==> src/rtl/dsp_mac_accum.sv <==
// Pre-adder / multiplier / accumulator with frame control.
// Each accepted sample contributes A * (D +/- B) to a frame sum that starts
// at bias C. After ACC_LEN samples the result is held on P until OUT_READY.
module dsp_mac_accum #(
  parameter int A_WIDTH  = 18,
  parameter int B_WIDTH  = 18,
  parameter int P_WIDTH  = 48,
  parameter int ACC_LEN  = 16,
  parameter int SATURATE = 1
) (
  input  logic                       CLK,
  input  logic                       RSTN,
  input  logic                       IN_VALID,
  output logic                       IN_READY,
  input  logic signed [A_WIDTH-1:0]  A,
  input  logic signed [B_WIDTH-1:0]  B,
  input  logic signed [B_WIDTH-1:0]  D,
  input  logic                       SUB,
  input  logic signed [P_WIDTH-1:0]  C,
  input  logic                       CLR,
  output logic                       OUT_VALID,
  input  logic                       OUT_READY,
  output logic signed [P_WIDTH-1:0]  P,
  output logic                       OVF
);

  localparam int PRE_W  = B_WIDTH + 1;
  localparam int PROD_W = A_WIDTH + B_WIDTH + 1;
  localparam int SUM_W  = P_WIDTH + 1;
  localparam int CNT_W  = 16;
  localparam logic [CNT_W-1:0] LAST_IDX = CNT_W'(ACC_LEN - 1);
  localparam logic signed [P_WIDTH-1:0] P_MAX = {1'b0, {(P_WIDTH-1){1'b1}}};
  localparam logic signed [P_WIDTH-1:0] P_MIN = {1'b1, {(P_WIDTH-1){1'b0}}};

  typedef enum logic [1:0] {
    ACCUM = 2'd0,
    DRAIN = 2'd1,
    HOLD  = 2'd2
  } state_t;

  // Signed overflow of the one-bit-wider sum: the two top bits disagree.
  function automatic logic sum_ovf(input logic signed [SUM_W-1:0] s);
    return s[SUM_W-1] != s[SUM_W-2];
  endfunction

  // Narrow the wide sum back to P_WIDTH, clamping or wrapping on overflow.
  function automatic logic signed [P_WIDTH-1:0] sat_wrap(input logic signed [SUM_W-1:0] s);
    if ((SATURATE != 0) && (s[SUM_W-1] != s[SUM_W-2]))
      return s[SUM_W-1] ? P_MIN : P_MAX;
    return s[P_WIDTH-1:0];
  endfunction

  state_t                     state_q, state_d;
  logic [CNT_W-1:0]           cnt_q, cnt_d;
  logic                       in_ready_q, in_ready_d;
  logic                       vld_p1_q, vld_p1_d, last_p1_q, last_p1_d;
  logic                       vld_p2_q, vld_p2_d, last_p2_q, last_p2_d;
  logic signed [P_WIDTH-1:0]  acc_q, acc_d;
  logic                       ovf_q, ovf_d;
  logic                       out_valid_q, out_valid_d;

  logic signed [A_WIDTH-1:0]  a_p1_q;
  logic signed [PRE_W-1:0]    pre_p1_q;
  logic signed [PROD_W-1:0]   prod_p2_q;

  logic signed [PRE_W-1:0]    d_ext, b_ext, pre_d;
  logic signed [PROD_W-1:0]   a_ext, pre_ext, prod_d;
  logic signed [SUM_W-1:0]    sum_d;
  logic                       accept;

  // CLR wins over a simultaneous transfer, so nothing enters the pipe then.
  assign accept = IN_VALID && in_ready_q && !CLR;

  // Stage 0 -> 1: pre-adder on operands widened by one bit.
  assign d_ext = PRE_W'(D);
  assign b_ext = PRE_W'(B);
  assign pre_d = SUB ? (d_ext - b_ext) : (d_ext + b_ext);

  // Stage 1 -> 2: full-width signed product.
  assign a_ext   = PROD_W'(a_p1_q);
  assign pre_ext = PROD_W'(pre_p1_q);
  assign prod_d  = a_ext * pre_ext;

  // Stage 2 -> 3: accumulate with one guard bit for overflow detection.
  assign sum_d = SUM_W'(acc_q) + SUM_W'(prod_p2_q);

  // Datapath operand registers; qualified by the valids, so no reset needed.
  always_ff @(posedge CLK) begin
    if (accept) begin
      a_p1_q   <= A;
      pre_p1_q <= pre_d;
    end
    if (vld_p1_q) begin
      prod_p2_q <= prod_d;
    end
  end

  // Next-state logic for the frame FSM, pipeline valids and accumulator.
  always_comb begin
    state_d     = state_q;
    cnt_d       = cnt_q;
    in_ready_d  = in_ready_q;
    vld_p1_d    = accept;
    last_p1_d   = accept && (cnt_q == LAST_IDX);
    vld_p2_d    = vld_p1_q;
    last_p2_d   = last_p1_q;
    acc_d       = acc_q;
    ovf_d       = ovf_q;
    out_valid_d = out_valid_q;
    if (CLR) begin
      state_d     = ACCUM;
      cnt_d       = '0;
      in_ready_d  = 1'b1;
      vld_p1_d    = 1'b0;
      last_p1_d   = 1'b0;
      vld_p2_d    = 1'b0;
      last_p2_d   = 1'b0;
      acc_d       = '0;
      ovf_d       = 1'b0;
      out_valid_d = 1'b0;
    end else begin
      if (vld_p2_q) begin
        acc_d = sat_wrap(sum_d);
        if (sum_ovf(sum_d)) ovf_d = 1'b1;
      end
      // The pipe is always empty when a frame starts, so loading C here
      // never collides with a product arriving at the accumulator.
      if (accept) begin
        cnt_d = cnt_q + 16'd1;
        if (cnt_q == '0) acc_d = C;
      end
      unique case (state_q)
        ACCUM: begin
          in_ready_d = 1'b1;
          if (accept && (cnt_q == LAST_IDX)) begin
            in_ready_d = 1'b0;
            state_d    = DRAIN;
          end
        end
        DRAIN: begin
          in_ready_d = 1'b0;
          if (vld_p2_q && last_p2_q) begin
            state_d     = HOLD;
            out_valid_d = 1'b1;
          end
        end
        HOLD: begin
          in_ready_d = 1'b0;
          if (OUT_READY) begin
            state_d     = ACCUM;
            cnt_d       = '0;
            acc_d       = '0;
            ovf_d       = 1'b0;
            out_valid_d = 1'b0;
            in_ready_d  = 1'b1;
          end
        end
        default: state_d = ACCUM;
      endcase
    end
  end

  // Control and accumulator state; reset discards any partial frame.
  always_ff @(posedge CLK or negedge RSTN) begin
    if (!RSTN) begin
      state_q     <= ACCUM;
      cnt_q       <= '0;
      in_ready_q  <= 1'b0;
      vld_p1_q    <= 1'b0;
      last_p1_q   <= 1'b0;
      vld_p2_q    <= 1'b0;
      last_p2_q   <= 1'b0;
      acc_q       <= '0;
      ovf_q       <= 1'b0;
      out_valid_q <= 1'b0;
    end else begin
      state_q     <= state_d;
      cnt_q       <= cnt_d;
      in_ready_q  <= in_ready_d;
      vld_p1_q    <= vld_p1_d;
      last_p1_q   <= last_p1_d;
      vld_p2_q    <= vld_p2_d;
      last_p2_q   <= last_p2_d;
      acc_q       <= acc_d;
      ovf_q       <= ovf_d;
      out_valid_q <= out_valid_d;
    end
  end

  assign IN_READY  = in_ready_q;
  assign OUT_VALID = out_valid_q;
  assign OVF       = ovf_q;
  assign P         = out_valid_q ? acc_q : '0;

endmodule

==> config.mk <==
export PLATFORM = asap7
export DESIGN_NAME = dsp_mac_accum
export DESIGN_NICKNAME = d
export VERILOG_FILES = /design/src/rtl/dsp_mac_accum.sv
export SDC_FILE = /design/constraint.sdc
export NUM_CORES = 1
export LEC_CHECK = 0
export BUFFER_PORTS_ARGS = -buffer_cell BUFx2_ASAP7_75t_R
export CAP_MARGIN = 20
export CORE_UTILIZATION = 45
export CORNER = BC
export DETAILED_ROUTE_END_ITERATION = 16
export HOLD_SLACK_MARGIN = 3.0
export PLACE_DENSITY = 0.72
export SETUP_SLACK_MARGIN = 10.0
export SYNTH_ARGS = -nofsm -noshare
export SYNTH_HDL_FRONTEND = slang
export SYNTH_SLANG_ARGS = --single-unit
export TNS_END_PERCENT = 30
==> constraint.sdc <==
# times in ps, capacitances in fF
create_clock -name CLK -period 850 [get_ports CLK]
set_clock_uncertainty 10 [all_clocks]
set_input_delay 42.5 -clock CLK [delete_from_list [all_inputs] [get_ports CLK]]
set_output_delay 42.5 -clock CLK [all_outputs]
set_load 5 [all_outputs]
==> impl_metrics.tcl, run 1 <==
set metrics [dict create \
    hold_class "input port to flip-flop" \
    synthCells 3047 \
    die_x_um 29.9 \
    track_usage_pct 9.87 \
    cts_setup_buffers 0 \
    vias 24900 \
    clockBufferDepth 2 \
    max_slew_margin_pct 23.7 \
    slowest_delay_ps 151 \
    crit_path_start_kind "flip-flop" \
    synth_top_area_cell "FAx1" \
    synthTopCellsByCount "INVx1 (574), NOR2x1 (413), FAx1 (321), BUFx2 (194), OA21x2 (154)" \
    die_area_um2 895 \
    finalSetupViolations 0 \
    drtIter0Drc 786 \
    dr_wl_m3_um 3480 \
    antenna_cells 0 \
    r2r-start "a_p1_q[6]$_DFFE_PP_" \
    holdPathStages 5 \
    ys_seq_elements 147 \
    drt_wl_total_um 7120 \
    firstDrtPassIters 4 \
    initial_utilization_pct 45.3 \
    fill_cells 3971 \
    syn_avg_cell_area_um2 0.115 \
    grt_overflow_total 0 \
    placementRows 103 \
    area_delta_synth_final_pct 8.98 \
    worstHoldStart "OUT_READY" \
    cts_resized 0 \
    finalHoldViolCount 0 \
    max_freq_mhz 1260 \
    h-tree-depth 4 \
    clk_pin_slew_worst_paths_ps 12 \
    clk_latency_ps 70 \
    cts_hold_buf 157 \
    drc 0 \
    slew_viol_final 0 \
    fin_nets 3735 \
    rrSetupSlack_ps 58 \
    required_ps 891 \
    drv_cap 0 \
    route.m4.wl_um 791 \
    io_pins 159 \
    core_area_um2 775 \
    ys_warn_count 1 \
    cpMaxStageDelayCell "FAx1" \
    rr_worst_depth 21 \
    grt_pass1_wl_um 11600 \
    cts_tree "done" \
    critical_path_class "flip-flop to flip-flop" \
    worstPathCellList "NOR2x1 -> XNOR2x2 -> XNOR2x2 -> FAx1 -> INVx1 -> AND3x1 -> FAx1 -> XOR2x2 -> FAx1 -> INVx1 -> OR4x1 -> OR4x1 -> AND4x1 -> AND3x1 -> OR3x1 -> OA21x2 -> OA22x2 -> AO221x1 -> OA21x2 -> OR4x1 -> AND3x2" \
    netlist_top_cells_area "FAx1 (19%), NOR2x1 (10%), DFFASRHQNx1 (7.9%)" \
    tns_ps 0 \
    syn_area_um2 351 \
    dieHeight_um 29.9 \
    drive_above_1_share_pct 36.9 \
    fin_crit_ps 792 \
    path_max_fanout 14 \
    synth_most_common_cell "INVx1" \
    viasPerCell 6.96 \
    numClockSinks 147 \
    hold_end "state_q[1]$_DFFE_PN0P_" \
    regArea_um2 49.3 \
    r2r-end "prod_p2_q[34]$_DFFE_PP_" \
    synth-async-reset-ratio_pct 49.7 \
    outcome "complete, no violations" \
    ctsRootBufferMaster "BUFx8" \
    rsz0062_at_grt "false" \
    grt_max_degree 66 \
    cp.buffers_inverters 2 \
    worstMarginPinSlew_ps 244 \
    port_buffers 158 \
    cts_made_buffers 17 \
    ys_seq_area_share_pct 14.0 \
    place_congestion 0.593 \
    multi_input_area_um2 261 \
    cp_top_family "adder cells" \
    grt_pass1_vias 23200 \
    place_hpwl_um 5760 \
    drt-m2-wl_um 2740 \
    worstPathArrival_ps 833 \
    crit_path_end_kind "flip-flop" \
    synth_cell_types 47 \
    synth_ff_type "DFFHQNx1" \
    wire_per_inst_um 1.99 \
    synth_top_area_share_pct 18.7 \
    detail-route-antenna-nets 0 \
    final.period_utilization_pct 93.1 \
]
layer usage:
metal,part of all wire (%),vias up,global-route usage (%)
M1,-,9204,-
M2,38,14100,24.7
M3,49,1479,19.5
M4,11,84,2.39
M5,1.5,0,1.52
M6,0,0,0
M7,0,-,0
through the flow:
| stage | cell area, um2 | std cells | hold slack (ps) | setup slack [ps] | utilization (%) |
|---|---|---|---|---|---|
| after floorplan | 354 | 3119 | 15.6 | 144 | - |
| after CTS | 382 | 3571 | 3.05 | 64.4 | 49.3 |
| final | 382 | 3577 | 6.95 | 58.4 | 49.3 |
| after global routing | 382 | 3577 | 3.25 | 31.6 | 49.3 |
| after detailed placement | 362 | 3382 | 23.0 | 70.8 | 46.7 |
| after global placement | 362 | 3382 | 23.1 | 81.7 | 46.7 |
layout by cell type (no fill, tap or decap), types with 96 or more instances in the layout:
cell type,count
NAND2x1,124
XOR2x2,125
MAJx2,96
BUFx2,322
NOR2x1,413
INVx1,573
OR2x2,124
AO21x1,106
OA21x2,154
XNOR2x2,151
FAx1,321
cells by family after synthesis:
group / synth area share [%]
simple gates: 24.3
buf+inv: 11.5
compound gates: 15.2
fa+ha+maj: 22.3
xor+xnor: 12.7
flops: 14.0
other cells: 0.0125
state kept, by name, indices dropped and copies added (netlist names):
signal,flops
IN_READY,1
OUT_VALID,1
OVF,1
a_p1_q,18
acc_q,48
cnt_q,16
last_p1_q,1
last_p2_q,1
pre_p1_q,19
prod_p2_q,37
state_q,2
vld_p1_q,1
vld_p2_q,1
worst max path at each step:
stage,startpoint,endpoint,slack (ps),cells past startpoint
after global routing,a_p1_q[6]$_DFFE_PP_,prod_p2_q[34]$_DFFE_PP_,32,21
after floorplan,pre_p1_q[0]$_DFFE_PP_,prod_p2_q[36]$_DFFE_PP_,144,25
after global placement,a_p1_q[6]$_DFFE_PP_,prod_p2_q[36]$_DFFE_PP_,82,21
after detailed placement,a_p1_q[6]$_DFFE_PP_,prod_p2_q[36]$_DFFE_PP_,71,21
final,a_p1_q[6]$_DFFE_PP_,prod_p2_q[34]$_DFFE_PP_,58,21
after CTS,a_p1_q[6]$_DFFE_PP_,prod_p2_q[34]$_DFFE_PP_,64,21
final cells by class:
| class | count | area share (%) |
|---|---|---|
| clock buffers | 21 | 1.63 |
| clock inverters | 11 | 0.465 |
| repair buffers | 371 | 7.30 |
| flip-flops and latches | 147 | 12.9 |
| tie cells | 73 | 0.836 |
| inverters | 575 | 6.59 |
| well taps | 258 | 1.97 |
| multi-input cells | 2121 | 68.3 |
worst reg2reg max path, stage delays in order, from the launching register on:
cell	delay, ps
DFFHQNx1	53
NOR2x1	18
XNOR2x2	24
XNOR2x2	27
FAx1	49
INVx1	37
AND3x1	40
FAx1	56
XOR2x2	34
FAx1	151
INVx1	27
OR4x1	33
OR4x1	27
AND4x1	14
AND3x1	14
OR3x1	19
OA21x2	20
OA22x2	24
AO221x1	30
OA21x2	27
OR4x1	27
AND3x2	13
Power of run 1 is left out: the tool's default activity adds up to more than one toggle a clock period on the data nets, which glitch-free logic cannot reach.
==> inputs of run 2 (changes only) <==
--- a/config.mk
+++ b/config.mk
@@ -6,12 +6,13 @@
 export NUM_CORES = 1
 export LEC_CHECK = 0
 export BUFFER_PORTS_ARGS = -buffer_cell BUFx2_ASAP7_75t_R
-export CAP_MARGIN = 20
+export CELL_PAD_IN_SITES_DETAIL_PLACEMENT = 0
+export CELL_PAD_IN_SITES_GLOBAL_PLACEMENT = 1
 export CORE_UTILIZATION = 45
 export CORNER = BC
 export DETAILED_ROUTE_END_ITERATION = 16
 export HOLD_SLACK_MARGIN = 3.0
-export PLACE_DENSITY = 0.72
+export PLACE_DENSITY = 0.86
 export SETUP_SLACK_MARGIN = 10.0
 export SYNTH_ARGS = -nofsm -noshare
 export SYNTH_HDL_FRONTEND = slang
==> run 2 against run 1 <==
Net effect: wire length increased by 1.5%; critical path depth decreased by 1; register-to-register slack improved by 4 ps; sequential share of layout area unchanged; cell count decreased by 0.34%; die area unchanged; maximum frequency increased by 0.55%; worst hold slack got worse by 3.3 ps; cell area unchanged; flip-flop and latch count unchanged; highest routed layer unchanged.
==> impl_metrics.tcl, run 2 (synthesized netlist as in run 1, its figures left out) <==
set metrics [dict create \
    grt_pass1_vias 23000 \
    placementRows 103 \
    fin_crit_ps 787 \
    crit_path_end_kind "flip-flop" \
    grt_pass1_wl_um 11700 \
    crit_path_start_kind "flip-flop" \
    io_pins 159 \
    grt_max_degree 66 \
    wire_per_inst_um 2.03 \
    initial_utilization_pct 45.3 \
    fin_nets 3723 \
    firstDrtPassIters 6 \
    cts_resized 0 \
    max_slew_margin_pct 27.3 \
    ctsRootBufferMaster "BUFx8" \
    r2r-end "prod_p2_q[34]$_DFFE_PP_" \
    final.period_utilization_pct 92.6 \
    slew_viol_final 0 \
    startpoint "a_p1_q[5]$_DFFE_PP_" \
    place_congestion 0.590 \
    port_buffers 158 \
    finalSetupViolations 0 \
    pre_cts_ws_ps 52.8 \
    tns_ps 0 \
    drv_cap 0 \
    top_register "acc_q" \
    drc 0 \
    r2r-start "a_p1_q[5]$_DFFE_PP_" \
    detail-route-antenna-nets 0 \
    layout_commonest_cell "INVx1" \
    worstPathArrival_ps 840 \
    numClockSinks 147 \
    cts_setup_buffers 0 \
    grt_overflow_total 0 \
    drtIter0Drc 669 \
    path_max_fanout 14 \
    core_area_um2 775 \
    drt_wl_total_um 7230 \
    track_usage_pct 9.99 \
    mostFrequentLayoutCells "INVx1 (573), NOR2x1 (413), FAx1 (321)" \
    die_x_um 29.9 \
    h-tree-depth 4 \
    hold_class "input port to flip-flop" \
    clockBufferDepth 2 \
    finalHoldViolCount 0 \
    crit_end "prod_p2_q[34]$_DFFE_PP_" \
    clk_latency_ps 66 \
    max_freq_mhz 1270 \
    rsz0062_at_grt "false" \
    antenna_cells 0 \
    critical_path_class "flip-flop to flip-flop" \
    required_ps 903 \
    worstMarginPinSlew_ps 233 \
    vias 24900 \
    reg.largest.list "acc_q: 48 flops, prod_p2_q: 37 flops, pre_p1_q: 19 flops" \
    cts_tree "done" \
    drive_above_1_share_pct 36.7 \
    worstHoldStart "C[36]" \
    largest_reg_flops 48 \
    place_hpwl_um 5860 \
    viasPerCell 6.98 \
    cts_made_buffers 17 \
    rrSetupSlack_ps 63 \
    area_delta_synth_final_pct 8.98 \
    clk_pin_slew_worst_paths_ps 12 \
    rr_worst_depth 20 \
    dieHeight_um 29.9 \
    fin_ws_ps 62.7 \
    die_area_um2 895 \
    outcome "complete, no violations" \
]
run 2: cell count changes in the layout (fill, tap and decap cells not counted), sizes merged:
cell     before  now
BUF         392  378
CKINVDC       3    7
INV         583  581
run 2: how the worst min path moves through the flow:
stage	end	cells past startpoint
final	acc_q[36]$_DFF_PN0_	5
after global routing	acc_q[36]$_DFF_PN0_	5
after CTS	a_p1_q[4]$_DFFE_PP_	4
after detailed placement	last_p2_q$_DFF_PN0_	1
after global placement	last_p2_q$_DFF_PN0_	1
after floorplan	IN_READY$_DFFE_PN0P_	0
run 2: layout make-up:
class                      instances  area [um2]
tap                              258        7.52
clock inverter                    13        2.83
sequential                       147        49.3
fill                            4096         393
multi-input combinational       2121         261
clock buffer                      19        5.98
inverter                         575        25.2
timing repair buffer             359        27.1
tie                               73        3.19
run 2: per-stage QoR:
step	hold WS, ps	utilization (%)	cell area, um2	std cells
floorplan	15.6	-	354	3119
global placement	23.0	46.8	362	3383
detailed placement	24.0	46.8	362	3383
CTS	3.21	49.2	381	3553
global route	3.11	49.3	382	3565
finish	3.69	49.3	382	3565
run 2: repair_timing:
| action | in CTS | in global routing |
|---|---|---|
| endpoints found under the setup margin | 0 | 0 |
| hold endpoints to repair | 98 | 12 |
| hold buffers | 138 | 12 |
run 2: layer usage:
| metal | GRT usage (%) | routed length, um |
|---|---|---|
| M3 | 19.5 | 3490 |
| M6 | 0 | 0 |
| M2 | 25.5 | 2880 |
| M7 | 0 | 0 |
| M4 | 2.33 | 775 |
| M5 | 1.33 | 81 |
run 2: worst max-delay path: stages (launching register included):
cell      delay, ps
DFFHQNx1         54
OR2x2            27
FAx1             47
FAx1             59
INVx1            36
AND3x1           38
FAx1             54
XOR2x2           34
FAx1            149
INVx1            23
OR4x1            33
OR4x1            27
AND4x1           14
AND3x1           14
OR3x1            20
OA21x2           20
OA22x2           23
AO221x1          29
OA21x2           27
OR4x1            27
AND3x2           14
Power of run 2 is left out for the same reason.
==> inputs of run 3 (changes only) <==
==> constraint.sdc (replaced) <==
# times in ps, capacitances in fF
create_clock -name CLK -period 820 [get_ports CLK]
set_clock_uncertainty 10 [all_clocks]
set_input_delay 41 -clock CLK [delete_from_list [all_inputs] [get_ports CLK]]
set_output_delay 41 -clock CLK [all_outputs]
set_load 5 [all_outputs]
==> run 3 against run 2 <==
Net effect: sequential share of layout area is essentially flat; non-clock buffer count grew 12; worst setup slack lost 18 ps; first-iteration DRC count grew 6.1%; register-to-register slack lost 18 ps; critical endpoint unchanged.
==> impl_metrics.tcl, run 3 (synthesized netlist as in run 1, its figures left out) <==
set metrics [dict create \
    dieHeight_um 29.9 \
    max_freq_mhz 1290 \
    fin_ws_ps 44.2 \
    mostFrequentLayoutCells "INVx1 (573), NOR2x1 (413), FAx1 (321)" \
    final.period_utilization_pct 94.6 \
    area_delta_synth_final_pct 9.10 \
    vias 24800 \
    rsz0062_at_grt "false" \
    cpMaxStageDelayCell "FAx1" \
    r2r-start "a_p1_q[1]$_DFFE_PP_" \
    fin_crit_ps 776 \
    drtIter0Drc 710 \
    placementRows 103 \
    route.m4.wl_um 778 \
    fin_util_pct 49.4 \
    critical_path_class "flip-flop to flip-flop" \
    r2r-end "prod_p2_q[34]$_DFFE_PP_" \
    layout_commonest_cell "INVx1" \
    tns_ps 0 \
    cts_tree "done" \
    finalHoldViolCount 0 \
    drv_cap 0 \
    largest_reg_flops 48 \
    firstDrtPassIters 5 \
    required_ps 865 \
    cp.buffers_inverters 2 \
    finalSetupViolations 0 \
    grt_pass1_wl_um 11700 \
    drc 0 \
    port_buffers 158 \
    dr_wl_m3_um 3480 \
    io_pins 159 \
    viasPerCell 6.92 \
    place_hpwl_um 5870 \
    wire_per_inst_um 2.01 \
    hold_class "input port to flip-flop" \
    worstHoldStart "C[16]" \
    initial_utilization_pct 45.3 \
    h-tree-depth 4 \
    grt_overflow_total 0 \
    pre_cts_ws_ps 50.9 \
    ctsRootBufferMaster "BUFx8" \
    holdPathStages 3 \
    clk_latency_ps 68 \
    grt_max_degree 60 \
    core_area_um2 775 \
    antenna_cells 0 \
    outcome "complete, no violations" \
    drt_wl_total_um 7190 \
    reg.largest.list "acc_q: 48 flops, prod_p2_q: 37 flops, pre_p1_q: 19 flops" \
    worstPathArrival_ps 821 \
    top_register "acc_q" \
    rr_worst_depth 20 \
    slew_viol_final 0 \
    clk_pin_slew_worst_paths_ps 11 \
    worstMarginPinSlew_ps 244 \
    numClockSinks 147 \
    path_max_fanout 14 \
    cts_made_buffers 17 \
    routed.top_layer "M5" \
    fin_nets 3735 \
    max_slew_margin_pct 23.8 \
    die_x_um 29.9 \
    track_usage_pct 9.98 \
    slowest_delay_ps 156 \
    grt_pass1_vias 23100 \
    hold_end "acc_q[16]$_DFF_PN0_" \
    cp_top_family "adder cells" \
    cp_num_cells 20 \
    rrSetupSlack_ps 44 \
    crit_path_end_kind "flip-flop" \
    drive_above_1_share_pct 36.9 \
    detail-route-antenna-nets 0 \
    worstPathCellList "BUFx3 -> OR2x2 -> FAx1 -> FAx1 -> XOR2x2 -> FAx1 -> XOR2x2 -> FAx1 -> INVx1 -> OR4x1 -> OR4x1 -> AND4x1 -> AND3x1 -> OR3x1 -> OA21x2 -> OA22x2 -> AO221x1 -> OA21x2 -> OR4x1 -> AND3x2" \
    crit_path_start_kind "flip-flop" \
    drt-m2-wl_um 2860 \
    place_congestion 0.588 \
    clockBufferDepth 2 \
    die_area_um2 895 \
    crit_top_cell "FAx1" \
]
==> run 3: cell count changes in the layout (fill, tap and decap cells not counted), sizes merged <==
cell and change:
INV +1, BUF +15, CKINVDC -4
==> run 3: cell type report <==
| type | count | area (um2) |
|---|---|---|
| sequential | 147 | 49.3 |
| tie | 73 | 3.19 |
| clock inverter | 10 | 1.65 |
| fill | 4090 | 392 |
| inverter | 575 | 25.2 |
| tap | 258 | 7.52 |
| clock buffer | 22 | 6.77 |
| multi-input combinational | 2121 | 261 |
| timing repair buffer | 371 | 27.9 |
==> run 3: how the worst max path moves through the flow <==
stage | start | to | slack, ps
6_report | a_p1_q[1]$_DFFE_PP_ | prod_p2_q[34]$_DFFE_PP_ | 44
5_1_grt | a_p1_q[1]$_DFFE_PP_ | prod_p2_q[34]$_DFFE_PP_ | 20
4_1_cts | a_p1_q[1]$_DFFE_PP_ | prod_p2_q[34]$_DFFE_PP_ | 45
3_5_place_dp | a_p1_q[1]$_DFFE_PP_ | prod_p2_q[36]$_DFFE_PP_ | 51
3_3_place_gp | a_p1_q[1]$_DFFE_PP_ | prod_p2_q[36]$_DFFE_PP_ | 57
2_1_floorplan | pre_p1_q[0]$_DFFE_PP_ | prod_p2_q[36]$_DFFE_PP_ | 114
==> run 3: routing by layer <==
metal	track usage (%)	vias to the layer above
M4	2.53	73
M3	19.5	1481
M5	1.19	0
M1	-	9197
M2	25.4	14000
M7	0	-
M6	0	0
==> run 3: through the flow <==
step	cells	cell area, um2	hold slack, ps
global route	3577	383	3.17
detailed placement	3388	363	23.7
CTS	3577	383	3.51
global placement	3388	363	22.8
floorplan	3119	354	14.1
finish	3577	383	6.47
==> run 3: tightest hold or removal path: stages <==
cell and delay, ps:
BUFx2 11, BUFx2 14, OA211x2 22
==> run 3: what timing repair did <==
item,4_1_cts,5_1_grt
endpoints found under the hold margin,96,0
gates resized for setup,0,0
hold buffers,157,0
setup buffers,0,0
Power of run 3 is left out for the same reason.
